The PDK used here is ASAP7 with modified .lib files: the timing, capacitance and power values were changed, while the .lef, .gds and wire RC files are unchanged. All results below are for the modified .lib, and differ from what the original PDK gives.

File: src/rtl/riscv_mc_controller.sv
// Multi-cycle RV32I main controller: Moore sequencer, immediate-format and ALU decoders.
// Drives every datapath select and enable for fetch, decode, execute, memory and writeback.
`timescale 1ns/1ps

module riscv_mc_controller (
    input  logic       clk,
    input  logic       rst_n,
    input  logic [6:0] op,
    input  logic [2:0] funct3,
    input  logic       funct7b5,
    input  logic       zero,
    output logic       pc_write,
    output logic       adr_src,
    output logic       mem_write,
    output logic       ir_write,
    output logic       reg_write,
    output logic [1:0] result_src,
    output logic [1:0] alu_src_a,
    output logic [1:0] alu_src_b,
    output logic [1:0] imm_src,
    output logic [2:0] alu_control,
    output logic       instr_done,
    output logic       illegal_op
);

    localparam logic [6:0] OP_LOAD  = 7'b0000011;
    localparam logic [6:0] OP_STORE = 7'b0100011;
    localparam logic [6:0] OP_RTYPE = 7'b0110011;
    localparam logic [6:0] OP_ITYPE = 7'b0010011;
    localparam logic [6:0] OP_JAL   = 7'b1101111;
    localparam logic [6:0] OP_BEQ   = 7'b1100011;

    typedef enum logic [3:0] {
        S_FETCH    = 4'd0,
        S_DECODE   = 4'd1,
        S_MEMADR   = 4'd2,
        S_MEMREAD  = 4'd3,
        S_MEMWB    = 4'd4,
        S_MEMWRITE = 4'd5,
        S_EXECUTER = 4'd6,
        S_EXECUTEI = 4'd7,
        S_ALUWB    = 4'd8,
        S_BEQ      = 4'd9,
        S_JAL      = 4'd10
    } state_t;

    state_t     r_state;
    state_t     w_next_state;
    logic [1:0] w_alu_op;
    logic       w_pc_update;
    logic       w_branch;

    // NOTE: state registers use non-blocking assignments so every flop samples pre-edge values.
    always_ff @(posedge clk or negedge rst_n) begin
        if (!rst_n) r_state <= S_FETCH;
        else        r_state <= w_next_state;
    end

    // NOTE: every output gets a default before the case so no path leaves a latch behind.
    always_comb begin
        w_next_state = S_FETCH;
        w_alu_op     = 2'b00;
        w_pc_update  = 1'b0;
        w_branch     = 1'b0;
        adr_src      = 1'b0;
        mem_write    = 1'b0;
        ir_write     = 1'b0;
        reg_write    = 1'b0;
        result_src   = 2'b00;
        alu_src_a    = 2'b00;
        alu_src_b    = 2'b00;
        instr_done   = 1'b0;
        illegal_op   = 1'b0;

        case (r_state)
            S_FETCH: begin
                ir_write     = 1'b1;
                alu_src_b    = 2'b10;
                result_src   = 2'b10;
                w_pc_update  = 1'b1;
                w_next_state = S_DECODE;
            end
            S_DECODE: begin
                // ALU precomputes old PC + imm as the branch/jump target.
                alu_src_a = 2'b01;
                alu_src_b = 2'b01;
                case (op)
                    OP_LOAD, OP_STORE: w_next_state = S_MEMADR;
                    OP_RTYPE:          w_next_state = S_EXECUTER;
                    OP_ITYPE:          w_next_state = S_EXECUTEI;
                    OP_JAL:            w_next_state = S_JAL;
                    OP_BEQ:            w_next_state = S_BEQ;
                    default: begin
                        illegal_op   = 1'b1;
                        w_next_state = S_FETCH;
                    end
                endcase
            end
            S_MEMADR: begin
                alu_src_a    = 2'b10;
                alu_src_b    = 2'b01;
                w_next_state = (op == OP_LOAD) ? S_MEMREAD : S_MEMWRITE;
            end
            S_MEMREAD: begin
                adr_src      = 1'b1;
                w_next_state = S_MEMWB;
            end
            S_MEMWB: begin
                result_src   = 2'b01;
                reg_write    = 1'b1;
                instr_done   = 1'b1;
                w_next_state = S_FETCH;
            end
            S_MEMWRITE: begin
                adr_src      = 1'b1;
                mem_write    = 1'b1;
                instr_done   = 1'b1;
                w_next_state = S_FETCH;
            end
            S_EXECUTER: begin
                alu_src_a    = 2'b10;
                w_alu_op     = 2'b10;
                w_next_state = S_ALUWB;
            end
            S_EXECUTEI: begin
                alu_src_a    = 2'b10;
                alu_src_b    = 2'b01;
                w_alu_op     = 2'b10;
                w_next_state = S_ALUWB;
            end
            S_ALUWB: begin
                reg_write    = 1'b1;
                instr_done   = 1'b1;
                w_next_state = S_FETCH;
            end
            S_BEQ: begin
                alu_src_a    = 2'b10;
                w_alu_op     = 2'b01;
                w_branch     = 1'b1;
                instr_done   = 1'b1;
                w_next_state = S_FETCH;
            end
            S_JAL: begin
                // Link value old PC + 4 goes through ALUWB while the target loads into PC.
                alu_src_a    = 2'b01;
                alu_src_b    = 2'b10;
                w_pc_update  = 1'b1;
                w_next_state = S_ALUWB;
            end
            default: w_next_state = S_FETCH;
        endcase
    end

    always_comb begin
        case (op)
            OP_STORE: imm_src = 2'b01;
            OP_BEQ:   imm_src = 2'b10;
            OP_JAL:   imm_src = 2'b11;
            default:  imm_src = 2'b00;
        endcase
    end

    always_comb begin
        case (w_alu_op)
            2'b00: alu_control = 3'b000;
            2'b01: alu_control = 3'b001;
            2'b10: begin
                case (funct3)
                    // Only R-type (op[5]=1) may subtract; addi with instr[30] set stays add.
                    3'b000:  alu_control = (op[5] & funct7b5) ? 3'b001 : 3'b000;
                    3'b010:  alu_control = 3'b101;
                    3'b110:  alu_control = 3'b011;
                    3'b111:  alu_control = 3'b010;
                    default: alu_control = 3'b000;
                endcase
            end
            default: alu_control = 3'b000;
        endcase
    end

    assign pc_write = w_pc_update | (w_branch & zero);

endmodule

File: config.mk
export PLATFORM = asap7
export DESIGN_NAME = riscv_mc_controller
export DESIGN_NICKNAME = d
export VERILOG_FILES = /design/src/rtl/riscv_mc_controller.sv
export SDC_FILE = /design/constraint.sdc
export NUM_CORES = 1
export LEC_CHECK = 0
export ABC_AREA = 1
export BUFFER_PORTS_ARGS = -buffer_cell BUFx2_ASAP7_75t_R
export CAP_MARGIN = 15
export CORE_MARGIN = 1
export CORE_UTILIZATION = 53
export CORNER = WC
export CTS_CLUSTER_DIAMETER = 50
export CTS_CLUSTER_SIZE = 14
export DETAILED_ROUTE_END_ITERATION = 10
export PLACE_DENSITY = 0.92
export SYNTH_ARGS = -nofsm -noshare
export SYNTH_HDL_FRONTEND = slang
export SYNTH_SLANG_ARGS = --single-unit
export TNS_END_PERCENT = 10
export WC_NLDM_LIB_FILES = /design/modified/asap7sc7p5t_AO_RVT_SS_nldm_211120.lib /design/modified/asap7sc7p5t_INVBUF_RVT_SS_nldm_220122.lib /design/modified/asap7sc7p5t_OA_RVT_SS_nldm_211120.lib /design/modified/asap7sc7p5t_SIMPLE_RVT_SS_nldm_211120.lib /design/modified/asap7sc7p5t_SEQ_RVT_SS_nldm_220123.lib
File: constraint.sdc
# times in ps, capacitances in fF
create_clock -name clk -period 390 [get_ports clk]
set_clock_uncertainty 15 [all_clocks]
set_input_delay 19.5 -clock clk [delete_from_list [all_inputs] [get_ports clk]]
set_output_delay 19.5 -clock clk [all_outputs]
set_load 0.5 [all_outputs]
File: asap7_excerpts/config.mk
# Excerpt of asap7/config.mk
# The design's config.mk overrides what is set with ?=.
export DONT_USE_CELLS          = *x1p*_ASAP7* *xp*_ASAP7*
export DONT_USE_CELLS          += SDF* ICG*
export MIN_ROUTING_LAYER       ?= M2
export MIN_CLK_ROUTING_LAYER   ?= M4
export MAX_ROUTING_LAYER       ?= M7
File: asap7_excerpts/tech.lef
# Excerpt of asap7/lef/asap7_tech_1x_201209.lef
LAYER M2
  TYPE ROUTING ;
  DIRECTION HORIZONTAL ;
  WIDTH 0.018 ;
  PITCH 0.045 0.036 ;
END M2
LAYER M3
  TYPE ROUTING ;
  DIRECTION VERTICAL ;
  PITCH 0.036 ;
  WIDTH 0.018 ;
END M3
LAYER M4
  TYPE ROUTING ;
  DIRECTION HORIZONTAL ;
  PITCH 0.048 ;
  WIDTH 0.024 ;
END M4
LAYER M5
  TYPE ROUTING ;
  DIRECTION VERTICAL ;
  PITCH 0.048 ;
  WIDTH 0.024 ;
END M5
LAYER M6
  TYPE ROUTING ;
  DIRECTION HORIZONTAL ;
  PITCH 0.064 ;
  WIDTH 0.032 ;
END M6
LAYER M7
  TYPE ROUTING ;
  DIRECTION VERTICAL ;
  PITCH 0.064 ;
  WIDTH 0.032 ;
  TYPE ROUTING ;
  DIRECTION VERTICAL ;
END M7
# Excerpt of asap7/lef/asap7sc7p5t_28_R_1x_220121a.lef
SITE asap7sc7p5t
  CLASS CORE ;
  SIZE 0.054 BY 0.270 ;
END asap7sc7p5t
File: asap7_excerpts/setRC.tcl
# Excerpt of asap7/setRC.tcl
# Resistance in kohm and capacitance in fF, per um of wire. Final timing uses extracted values instead.
set_layer_rc -layer M2 -resistance 4.62311E-02 -capacitance 1.84542E-01
set_layer_rc -layer M3 -resistance 3.63251E-02 -capacitance 1.53955E-01
set_layer_rc -layer M4 -resistance 2.03083E-02 -capacitance 1.89434E-01
set_layer_rc -layer M5 -resistance 1.93005E-02 -capacitance 1.71593E-01
set_layer_rc -layer M6 -resistance 1.18619E-02 -capacitance 1.76146E-01
set_layer_rc -layer M7 -resistance 1.25311E-02 -capacitance 1.47030E-01
set_wire_rc -signal -resistance 3.23151E-02 -capacitance 1.73323E-01
set_wire_rc -clock -resistance 5.13971E-02 -capacitance 1.44549E-01
File: asap7_excerpts/modified/cells.lib
/* modified .lib: these are not the original PDK's values */
/* Excerpt of the modified library that the flow read. Cells: for some kinds of gate, the type with
   the most total area after synthesis. It also covers part of the worst setup path after synthesis.
   Delay tables are given for some arcs of that path, cut to the rows and columns near its slews and
   loads. Further tables are examples, with their first few index points only. All files have the
   units and conditions of the first. Everything else is left out. */
/* /design/modified/asap7sc7p5t_AO_RVT_SS_nldm_211120.lib (modified) */
library (asap7sc7p5t_AO_RVT_SS_nldm_211120) {
  delay_model : table_lookup;
  capacitive_load_unit (1,ff);
  leakage_power_unit : "1pW";
  time_unit : "1ps";
  voltage_unit : "1V";
  input_threshold_pct_fall : 50;
  input_threshold_pct_rise : 50;
  nom_voltage : 0.63;
  output_threshold_pct_fall : 50;
  output_threshold_pct_rise : 50;
  slew_lower_threshold_pct_fall : 10;
  slew_lower_threshold_pct_rise : 10;
  slew_upper_threshold_pct_fall : 90;
  slew_upper_threshold_pct_rise : 90;
  lu_table_template (delay_template_7x7_x1) {
    variable_1 : input_net_transition;
    variable_2 : total_output_net_capacitance;
  }
  power_lut_template (power_template_7x7_x1) {
    variable_1 : input_transition_time;
    variable_2 : total_output_net_capacitance;
  }
  cell (AOI21x1_ASAP7_75t_R) {
    area : 0.11664;
    leakage_power () {
      value : 1917.3;
    }
    pin (Y) {
      direction : output;
      function : "(!A1 * !B) + (!A2 * !B)";
      timing () {
        related_pin : "A1";
        timing_sense : negative_unate;
        timing_type : combinational;
        cell_rise (delay_template_7x7_x1) {
          index_1 ("5, 10");
          index_2 ("0.36, 0.72, 1.44");
          values ( \
            "7.34714, 8.84665, 11.7338", \
            "8.07237, 9.58279, 12.5118" \
          );
        }
      }
      internal_power () {
        related_pin : "B";
        when : "(!A1 * !A2)";
        rise_power (power_template_7x7_x1) {
          index_1 ("5, 10");
          index_2 ("0.36, 0.72");
          values ( \
            "0.150489, 0.152332", \
            "0.147896, 0.148873" \
          );
        }
      }
    }
    pin (A1) {
      direction : input;
      capacitance : 0.864738;
      rise_capacitance : 0.85748;
      fall_capacitance : 0.864738;
    }
    pin (A2) {
      direction : input;
      capacitance : 0.743696;
      rise_capacitance : 0.743696;
      fall_capacitance : 0.741807;
    }
    pin (B) {
      direction : input;
      capacitance : 0.895734;
      rise_capacitance : 0.895734;
      fall_capacitance : 0.893962;
    }
  }
}
/* /design/modified/asap7sc7p5t_INVBUF_RVT_SS_nldm_220122.lib (modified) */
library (asap7sc7p5t_INVBUF_RVT_SS_nldm_211120) {
  lu_table_template (delay_template_7x7_x1) {
    variable_1 : input_net_transition;
    variable_2 : total_output_net_capacitance;
  }
  cell (BUFx6f_ASAP7_75t_R) {
    area : 0.1458;
    leakage_power () {
      value : 5261.67;
    }
    pin (Y) {
      direction : output;
      function : "A";
      timing () {
        related_pin : "A";
        timing_sense : positive_unate;
        timing_type : combinational;
        cell_fall (delay_template_7x7_x1) {
          index_1 ("10, 20");
          index_2 ("2.88, 5.76");
          values ( \
            "14.9418, 16.8994", \
            "16.9968, 18.9936" \
          );
        }
      }
    }
    pin (A) {
      direction : input;
      capacitance : 0.805853;
      rise_capacitance : 0.805853;
      fall_capacitance : 0.804974;
    }
  }
  cell (INVx1_ASAP7_75t_R) {
    area : 0.04374;
    leakage_power () {
      value : 862.733;
    }
    pin (Y) {
      direction : output;
      function : "!A";
    }
    pin (A) {
      direction : input;
      capacitance : 0.486163;
      rise_capacitance : 0.486163;
      fall_capacitance : 0.485614;
    }
  }
  cell (INVx2_ASAP7_75t_R) {
    area : 0.05832;
    pin (Y) {
      direction : output;
      function : "!A";
      timing () {
        related_pin : "A";
        timing_sense : negative_unate;
        timing_type : combinational;
        cell_rise (delay_template_7x7_x1) {
          index_1 ("40, 80");
          index_2 ("1.44, 2.88, 5.76");
          values ( \
            "12.6085, 17.1883, 23.8686", \
            "16.6566, 23.0015, 32.4081" \
          );
        }
      }
    }
    pin (A) {
      direction : input;
      capacitance : 0.931862;
      rise_capacitance : 0.931862;
      fall_capacitance : 0.930426;
    }
  }
}
/* /design/modified/asap7sc7p5t_OA_RVT_SS_nldm_211120.lib (modified) */
library (asap7sc7p5t_OA_RVT_SS_nldm_211120) {
  lu_table_template (delay_template_7x7_x1) {
    variable_1 : input_net_transition;
    variable_2 : total_output_net_capacitance;
  }
  cell (OA21x2_ASAP7_75t_R) {
    area : 0.10206;
    pin (Y) {
      direction : output;
      function : "(A1 * B) + (A2 * B)";
      timing () {
        related_pin : "A1";
        timing_sense : positive_unate;
        timing_type : combinational;
        cell_fall (delay_template_7x7_x1) {
          index_1 ("10, 20, 40");
          index_2 ("1.44, 2.88, 5.76");
          values ( \
            "35.3371, 40.3112, 48.4752", \
            "37.4944, 42.4834, 50.6419", \
            "41.956, 46.912, 55.0774" \
          );
        }
      }
    }
    pin (A1) {
      direction : input;
      capacitance : 0.415534;
      rise_capacitance : 0.411748;
      fall_capacitance : 0.415534;
    }
    pin (A2) {
      direction : input;
      capacitance : 0.439768;
      rise_capacitance : 0.439768;
      fall_capacitance : 0.439137;
    }
    pin (B) {
      direction : input;
      capacitance : 0.430602;
      rise_capacitance : 0.430602;
      fall_capacitance : 0.425693;
    }
  }
  cell (OAI21x1_ASAP7_75t_R) {
    area : 0.11664;
    leakage_power () {
      value : 1756.47;
    }
    pin (Y) {
      direction : output;
      function : "(!A1 * !A2) + (!B)";
    }
    pin (A1) {
      direction : input;
      capacitance : 0.832874;
      rise_capacitance : 0.832874;
      fall_capacitance : 0.824969;
    }
    pin (A2) {
      direction : input;
      capacitance : 0.708237;
      rise_capacitance : 0.708237;
      fall_capacitance : 0.706724;
    }
    pin (B) {
      direction : input;
      capacitance : 0.945724;
      rise_capacitance : 0.944978;
      fall_capacitance : 0.945724;
    }
  }
}
/* /design/modified/asap7sc7p5t_SIMPLE_RVT_SS_nldm_211120.lib (modified) */
library (asap7sc7p5t_SIMPLE_RVT_SS_nldm_211120) {
  lu_table_template (delay_template_7x7_x1) {
    variable_1 : input_net_transition;
    variable_2 : total_output_net_capacitance;
  }
  power_lut_template (power_template_7x7_x1) {
    variable_1 : input_transition_time;
    variable_2 : total_output_net_capacitance;
  }
  cell (AND2x2_ASAP7_75t_R) {
    area : 0.08748;
    leakage_power () {
      value : 3681.29;
    }
    pin (Y) {
      direction : output;
      function : "(A * B)";
    }
    pin (A) {
      direction : input;
      capacitance : 0.304297;
      rise_capacitance : 0.304297;
      fall_capacitance : 0.297265;
    }
    pin (B) {
      direction : input;
      capacitance : 0.333464;
      rise_capacitance : 0.333124;
      fall_capacitance : 0.333464;
    }
  }
  cell (AND2x4_ASAP7_75t_R) {
    area : 0.1458;
    pin (Y) {
      direction : output;
      function : "(A * B)";
      timing () {
        related_pin : "B";
        timing_sense : positive_unate;
        timing_type : combinational;
        cell_fall (delay_template_7x7_x1) {
          index_1 ("5, 10");
          index_2 ("2.88, 5.76");
          values ( \
            "21.8192, 25.4501", \
            "23.0559, 26.7655" \
          );
        }
      }
    }
    pin (A) {
      direction : input;
      capacitance : 0.647913;
      rise_capacitance : 0.647913;
      fall_capacitance : 0.634621;
    }
    pin (B) {
      direction : input;
      capacitance : 0.622114;
      rise_capacitance : 0.621747;
      fall_capacitance : 0.622114;
    }
  }
  cell (NAND2x2_ASAP7_75t_R) {
    area : 0.1458;
    leakage_power () {
      value : 2366.16;
    }
    pin (Y) {
      direction : output;
      function : "(!A) + (!B)";
      timing () {
        related_pin : "A";
        timing_sense : negative_unate;
        timing_type : combinational;
        cell_rise (delay_template_7x7_x1) {
          index_1 ("5, 10, 20");
          index_2 ("1.44, 2.88, 5.76");
          values ( \
            "14.0801, 18.5564, 27.38", \
            "15.5808, 20.1261, 28.9839", \
            "18.9478, 23.4468, 32.277" \
          );
        }
      }
    }
    pin (A) {
      direction : input;
      capacitance : 1.30759;
      rise_capacitance : 1.30759;
      fall_capacitance : 1.26314;
    }
    pin (B) {
      direction : input;
      capacitance : 1.39499;
      rise_capacitance : 1.39499;
      fall_capacitance : 1.39331;
    }
  }
  cell (NOR2x1_ASAP7_75t_R) {
    area : 0.08748;
    leakage_power () {
      value : 1393.11;
    }
    pin (Y) {
      direction : output;
      function : "(!A * !B)";
      timing () {
        related_pin : "B";
        timing_sense : negative_unate;
        timing_type : combinational;
        cell_fall (delay_template_7x7_x1) {
          index_1 ("5, 10, 20");
          index_2 ("0.72, 1.44, 2.88, 5.76");
          values ( \
            "5.4025, 7.37882, 11.1159, 18.548", \
            "6.28607, 8.26461, 12.0554, 19.4785", \
            "8.19343, 10.2189, 13.9964, 21.4706" \
          );
        }
      }
      internal_power () {
        related_pin : "B";
        rise_power (power_template_7x7_x1) {
          index_1 ("5, 10");
          index_2 ("0.72, 1.44");
          values ( \
            "0.209504, 0.212553", \
            "0.203887, 0.207544" \
          );
        }
      }
    }
    pin (A) {
      direction : input;
      capacitance : 0.855587;
      rise_capacitance : 0.830914;
      fall_capacitance : 0.855587;
    }
    pin (B) {
      direction : input;
      capacitance : 0.869645;
      rise_capacitance : 0.869645;
      fall_capacitance : 0.868077;
    }
  }
  cell (TIEHIx1_ASAP7_75t_R) {
    area : 0.04374;
    leakage_power () {
      value : 1.09466;
    }
    pin (H) {
      direction : output;
      function : "1";
    }
  }
}
/* /design/modified/asap7sc7p5t_SEQ_RVT_SS_nldm_220123.lib (modified) */
library (asap7sc7p5t_SEQ_RVT_SS_nldm_220123) {
  lu_table_template (delay_template_7x7) {
    variable_1 : input_net_transition;
    variable_2 : total_output_net_capacitance;
  }
  power_lut_template (passive_power_template_7x1) {
    variable_1 : input_transition_time;
  }
  cell (DFFASRHQNx1_ASAP7_75t_R) {
    area : 0.37908;
    leakage_power () {
      value : 6687.33;
    }
    pin (QN) {
      direction : output;
      function : "IQN";
      timing () {
        related_pin : "CLK";
        timing_sense : non_unate;
        timing_type : rising_edge;
        cell_fall (delay_template_7x7) {
          index_1 ("5, 10, 20");
          index_2 ("1.44, 2.88");
          values ( \
            "66.3768, 76.8816", \
            "67.7482, 78.255", \
            "70.47, 80.9804" \
          );
        }
      }
    }
    pin (CLK) {
      direction : input;
      capacitance : 0.455681;
      rise_capacitance : 0.455681;
      fall_capacitance : 0.455066;
      internal_power () {
        when : "(!D * !RESETN * !SETN * !QN)";
        rise_power (passive_power_template_7x1) {
          index_1 ("5, 10");
          values ( \
            "0.176182, 0.174878" \
          );
        }
      }
    }
    pin (D) {
      direction : input;
      capacitance : 0.554202;
      rise_capacitance : 0.554202;
      fall_capacitance : 0.547778;
    }
    pin (RESETN) {
      direction : input;
      capacitance : 0.739226;
      rise_capacitance : 0.739226;
      fall_capacitance : 0.736119;
    }
    pin (SETN) {
      direction : input;
      capacitance : 1.07773;
      rise_capacitance : 1.07773;
      fall_capacitance : 1.0772;
    }
    ff (IQN,IQNN) {
      clear : "!SETN";
      clocked_on : "CLK";
      next_state : "!D";
      preset : "!RESETN";
    }
  }
}
The following results are with the modified .lib, not the original.
After elaboration in Yosys (flattened, before gate mapping)
Cells that the tools add are included.
{"block": "classes", "eq_ne": 21, "muxes": 20, "bitwise_logic": 3, "n_reduce_logical": 13}
{"operator": "4-bit case mux with 5 select lines", "n": 2}
{"operator": "4-bit by 3-bit equality test with 1-bit output, second input constant", "n": 4}
{"operator": "2-bit case mux with 2 select lines", "n": 4}
{"operator": "7-bit by 6-bit equality test with 1-bit output, second input constant", "n": 2}
{"operator": "7-bit equality test, second input constant", "n": 2}
{"operator": "4-bit equality test, second input constant", "n": 3}
{"operator": "3-bit case mux with 4 select lines", "n": 1}
{"operator": "2-bit OR reduction", "n": 6}
{"operator": "1-bit two-way mux", "n": 10}
{"operator": "4-bit by 2-bit equality test with 1-bit output, second input constant", "n": 2}
{"operator": "4-bit OR reduction", "n": 2}
{"operator": "7-bit by 2-bit equality test with 1-bit output, second input constant", "n": 1}
{"operator": "7-bit by 5-bit equality test with 1-bit output, second input constant", "n": 1}
{"operator": "3-bit equality test, second input constant", "n": 2}
{"operator": "2-bit case mux with 3 select lines", "n": 1}
{"operator": "3-bit case mux with 2 select lines", "n": 1}
{"operator": "3-bit OR reduction", "n": 2}
{"operator": "6-bit OR reduction", "n": 1}
{"operator": "4-bit by 1-bit equality test with 1-bit output, second input constant", "n": 1}
{"operator": "4-bit logical NOT", "n": 1}
{"operator": "3-bit by 2-bit equality test with 1-bit output, second input constant", "n": 1}
{"operator": "3-bit logical NOT", "n": 1}
{"operator": "3-bit two-way mux", "n": 1}
{"operator": "1-bit bitwise AND", "n": 2}
{"operator": "3 further kinds", "n": 3}
{"block": "word_totals", "regBits": 4, "inputBits": 14, "out_inout_bits": 18, "elab_cells": 58}

Depth between registers and ports, before layout
{"block": "depth", "ltp_word": 5, "ltp_mapped": 8, "mapped_depth_nobuf": 8}

Least setup slack after synthesis
Ideal clock, no wire load.
{"block": "synth_timing", "path_kind": "register to output", "from": "register r_state[3]", "to": "output reg_write", "arrival_time_ps": 170.3, "required_ps": 355.5, "path_slack_ps": 185.2, "stages_incl_launch_ff": 6, "path_buffers": 1, "cell_sequence": "DFFASRHQNx1 -> INVx2 -> NOR2x1 -> OA21x2 -> BUFx6f -> AND2x4"}
{"block": "synth_via", "elab_chain_cells": 3, "elab_cells_between_ends": 4}
{"element": "start, declared", "line_no": "47", "source": "state_t r_state;"}
{"element": "start signal, assigned", "line_no": "56", "source": "else r_state <= w_next_state;"}
{"element": "4-bit equality test or 4-bit by 3-bit equality test with 1-bit output (tied branches)", "line_no": "75", "source": "case (r_state)"}
{"element": "2-bit OR reduction (no line) (*)"}
{"element": "1-bit two-way mux (*)", "line_no": "75"}
{"element": "end, declared", "line_no": "16", "source": "output logic reg_write,"}
Every way passes the cells marked *; elsewhere a longest branch is shown, timed or not.

Worst setup path in the final report
{"block": "layout_timing", "from": "register r_state[1]", "to": "output alu_src_b[0]"}
{"block": "layout_via", "elab_chain_cells": 3, "elab_cells_between_ends": 8}
{"element": "4-bit by 1-bit equality test with 1-bit output (tied with other cells)", "line_no": "75"}
{"element": "3-bit OR reduction (no line) or 2-bit OR reduction (tied branches)"}
{"element": "2-bit case mux with 2 select lines (*)", "line_no": "75"}
{"element": "end, declared", "line_no": "19", "source": "output logic [1:0] alu_src_b,"}
Marks and branches as above.

Cells and area after synthesis, for the excerpt's cell types
{"cell_type": "DFFASRHQNx1", "n": 4, "area_um2": 1.516}
{"cell_type": "NOR2x1", "n": 13, "area_um2": 1.137}
{"cell_type": "AOI21x1", "n": 9, "area_um2": 1.050}
{"cell_type": "INVx1", "n": 19, "area_um2": 0.831}
{"cell_type": "NAND2x2", "n": 5, "area_um2": 0.729}
{"cell_type": "AND2x2", "n": 5, "area_um2": 0.437}
{"cell_type": "BUFx6f", "n": 3, "area_um2": 0.437}
{"cell_type": "INVx2", "n": 7, "area_um2": 0.408}
{"cell_type": "AND2x4", "n": 2, "area_um2": 0.292}
{"cell_type": "OAI21x1", "n": 1, "area_um2": 0.117}
{"cell_type": "OA21x2", "n": 1, "area_um2": 0.102}
{"cell_type": "TIEHIx1", "n": 1, "area_um2": 0.044}
{"cell_type": "other types (10)", "n": 27, "area_um2": 3.178}
{"cell_type": "all cells", "n": 97, "area_um2": 10.279}

Cell delays on the worst setup path before layout
Ideal clock, no wire load.
{"block": "synth_launch", "path_kind": "register to output", "launch_clock_arrival_ps": 0.0}
{"cell_type": "DFFASRHQNx1", "pins": "CLK to QN", "edge_in_out": "rise to fall", "input_transition_ps": 0.0, "load_cap_fF": 2.58, "cell_delay_ps": 73.3, "t_out_ps": 73.3}
{"cell_type": "INVx2", "pins": "A to Y", "edge_in_out": "fall to rise", "input_transition_ps": 42.1, "load_cap_fF": 2.62, "cell_delay_ps": 16.7, "t_out_ps": 90.0}
{"cell_type": "NOR2x1", "pins": "B to Y", "edge_in_out": "rise to fall", "input_transition_ps": 19.4, "load_cap_fF": 2.21, "cell_delay_ps": 12.1, "t_out_ps": 102.1}
{"cell_type": "OA21x2", "pins": "A1 to Y", "edge_in_out": "fall to fall", "input_transition_ps": 17.7, "load_cap_fF": 0.80, "cell_delay_ps": 34.8, "t_out_ps": 136.9}
{"cell_type": "BUFx6f", "pins": "A to Y", "edge_in_out": "fall to fall", "input_transition_ps": 13.8, "load_cap_fF": 1.12, "cell_delay_ps": 14.5, "t_out_ps": 151.4}
{"cell_type": "AND2x4", "pins": "B to Y", "edge_in_out": "fall to fall", "input_transition_ps": 5.5, "load_cap_fF": 0.50, "cell_delay_ps": 18.9, "t_out_ps": 170.3}
{"block": "synth_capture", "arrival_time_ps": 170.3, "required_ps": 355.5, "path_slack_ps": 185.2}

The following results are with the modified .lib, not the original.
==> metrics.cfg <==
[sta]
rsz0062_at_grt=false
worst_pin_slew_ps=76.39
tns_ps=0
slew_headroom=0.7613
slew_violations=0
fmax_mhz=3750
timing.final.crit_share=0.6837
whs_ps=6.274
min_period_ps=266.6
hold_violations=0
setup_viol=0

[drt]
dr_wl_m4_um=15
routed_via_density=4.957
route.detailed.drc=0
ant_nets=0
routed_wl_um=180
vias=808
wl_m2_um=56
dr.pass1.iters=2
drt_iter0_markers=20
wl_per_cell_um=1.104
m3_length_um=96

[power_and_ir_drop]
p_leak_uw=0.1903
peakVddDrop_v=0.001642
power_density_nw_per_um2=5132
p_total_uw=68.70

[critical_path]
cp.arrival_ps=232
r2r_slack_ps=177
reg2reg_depth=6
worstSetupEndpointType=output port
reg2reg_from=r_state[1]$_DFF_PN0_
worst_setup_path_start_kind=flop
critical_path_class=reg -> out
required_ps=356
rr_endpoint=r_state[2]$_DFF_PN0_
crit_path_max_fanout=5

[die]
coreArea_um2=18.90
rows=16
start_util=0.5440
die_h_um=6.403
dieArea_um2=41.00
num_io_pins=32
die_w_um=6.403

[yosys]
synth_seq_area_share=0.1475
synth.cell_area_um2=10.28
synth.distinct_cells=22
yosys-top-cells-area=DFFASRHQNx1 15%, NOR2x1 11%, AOI21x1 10%, INVx1 8.1%, NAND2x2 7.1%
syn_area_per_cell_um2=0.1060
synth.largest_area_cell=DFFASRHQNx1
synth_cells=97
ys_ff_latch=4
synth_top_area_frac=0.1475
yosys_warnings=1

[clock_tree]
clkTransAtPathRegs_ps=9
ctsLongestPathBuffers=2
cts.sinks=4
htreeDepth=1
cts_made_buffers=3
cts_resized=0
cts_tree=built
cts-root-buf=BUFx2
clk_latency_ps=28

[place]
placed_cells=157
gp_congestion=0.4727
dp_hpwl_um=167.7
portBuffers=31

[finish]
registers.top_by_ff_count=r_state
diodes=0
top_regs=r_state: 4 flops
fin_util=0.7083
fin_cells=163
layout-drive-gt1-share=0.4962
layout.nets=147
largest_reg_flops=4
area_growth_pct=30.21

[status]
outcome=finished, final reports clean

[grt]
overflow=0
grt_pass1_vias=852
track_usage=0.05883
grt_start_max_net_pins=7
grt_first_pass_wirelength_um=315

[run]
maxCapViolCount=0

[worst_hold_path]
min_path_type=in -> async

-- cells in the final DEF (no fill, tap or decap), types with 2 or more instances in the layout --
cell          n
AND2x2        5
AND2x4        2
AND3x1        5
AOI211x1      2
AOI21x1       9
BUFx2        37
DFFASRHQNx1   4
INVx1        19
INVx2         7
INVx3         2
NAND2x1       5
NAND2x2       5
NOR2x1       13
NOR2x2        4
NOR3x1        3
TIEHIx1       4
-- critical path, cell delays in order (launching register included) --
cell	delay, ps
DFFASRHQNx1	93
INVx3	17
NOR2x2	10
NAND2x2	27
AND3x1	35
INVx2	6
BUFx2	15
-- layer usage --
metal  part of all wire  track usage  up-vias
M7                    0            0        -
M6                    0            0        0
M5                0.067      0.03661        0
M4                0.083      0.01531       15
M3                 0.53       0.1373       43
M2                 0.31      0.09463      406
M1                    -            -      344
-- what timing repair did --
item                                    4_1_cts  5_1_grt
endpoints found under the hold margin         4        0
endpoints found under the setup margin        0        0
setup buffers                                 0        0
hold buffers                                  3        0
-- worst max-delay path by stage --
stage / depth (start not counted) / slack [ps] / to / startpoint
6_report: 6 / 123 / alu_src_b[0] / r_state[1]$_DFF_PN0_
5_1_grt: 6 / 117 / alu_src_b[0] / r_state[1]$_DFF_PN0_
4_1_cts: 6 / 123 / alu_src_b[0] / r_state[1]$_DFF_PN0_
3_5_place_dp: 6 / 154 / alu_src_b[0] / r_state[0]$_DFF_PN0_
3_3_place_gp: 6 / 158 / alu_src_b[0] / r_state[1]$_DFF_PN0_
2_1_floorplan: 5 / 185 / reg_write / r_state[3]$_DFF_PN0_
-- per-stage QoR --
| stage | setup WS (ps) | area, um^2 |
|---|---|---|
| final | 123.4 | 13.38 |
| after floorplan | 185.2 | 10.41 |
| after CTS | 122.8 | 13.38 |
| after global routing | 117.4 | 13.38 |
| after global placement | 158.1 | 12.95 |
| after detailed placement | 154.0 | 12.95 |
-- layout make-up --
cell class                      instances  area (um^2)
Sequential cell                         4        1.516
Fill cell                             111        5.511
Inverter                               29        1.473
Clock buffer                            3       0.2187
Tap cell                               32       0.9331
Timing Repair Buffer                   34        2.479
Tie cell                                4       0.1750
Multi-Input combinational cell         57        6.590
-- kinds of logic (layout without fill, tap and decap cells) --
group	Yosys count	count (layout)	share of synthesized area
flip-flops	4	4	0.1475
AO/OA/AOI/OAI	14	14	0.1716
buffers and inverters	35	66	0.2071
AND/OR/NAND/NOR	43	43	0.4695
other	1	4	0.004255
-- cells in the mapped netlist (all sizes together) --
cell       number
TIEHI           1
DFFASRHQN       4
AND3            5
OA21            1
AOI22           1
NAND2          10
OAI21           1
AOI21           9
INV            29
AND2            7
AOI211          2
BUF             6
NOR2           17
NOR3            4
-- report_power, final --
group,leakage [uW],internal (uW),total [uW],switching [uW]
logic,0.175,26.7,46.4,19.6
registers,0.0131,7.25,10.5,3.24
clock network,0.00263,8.31,11.8,3.49
total,0.190,42.2,68.7,26.3
(Power assumes the default switching activity.)
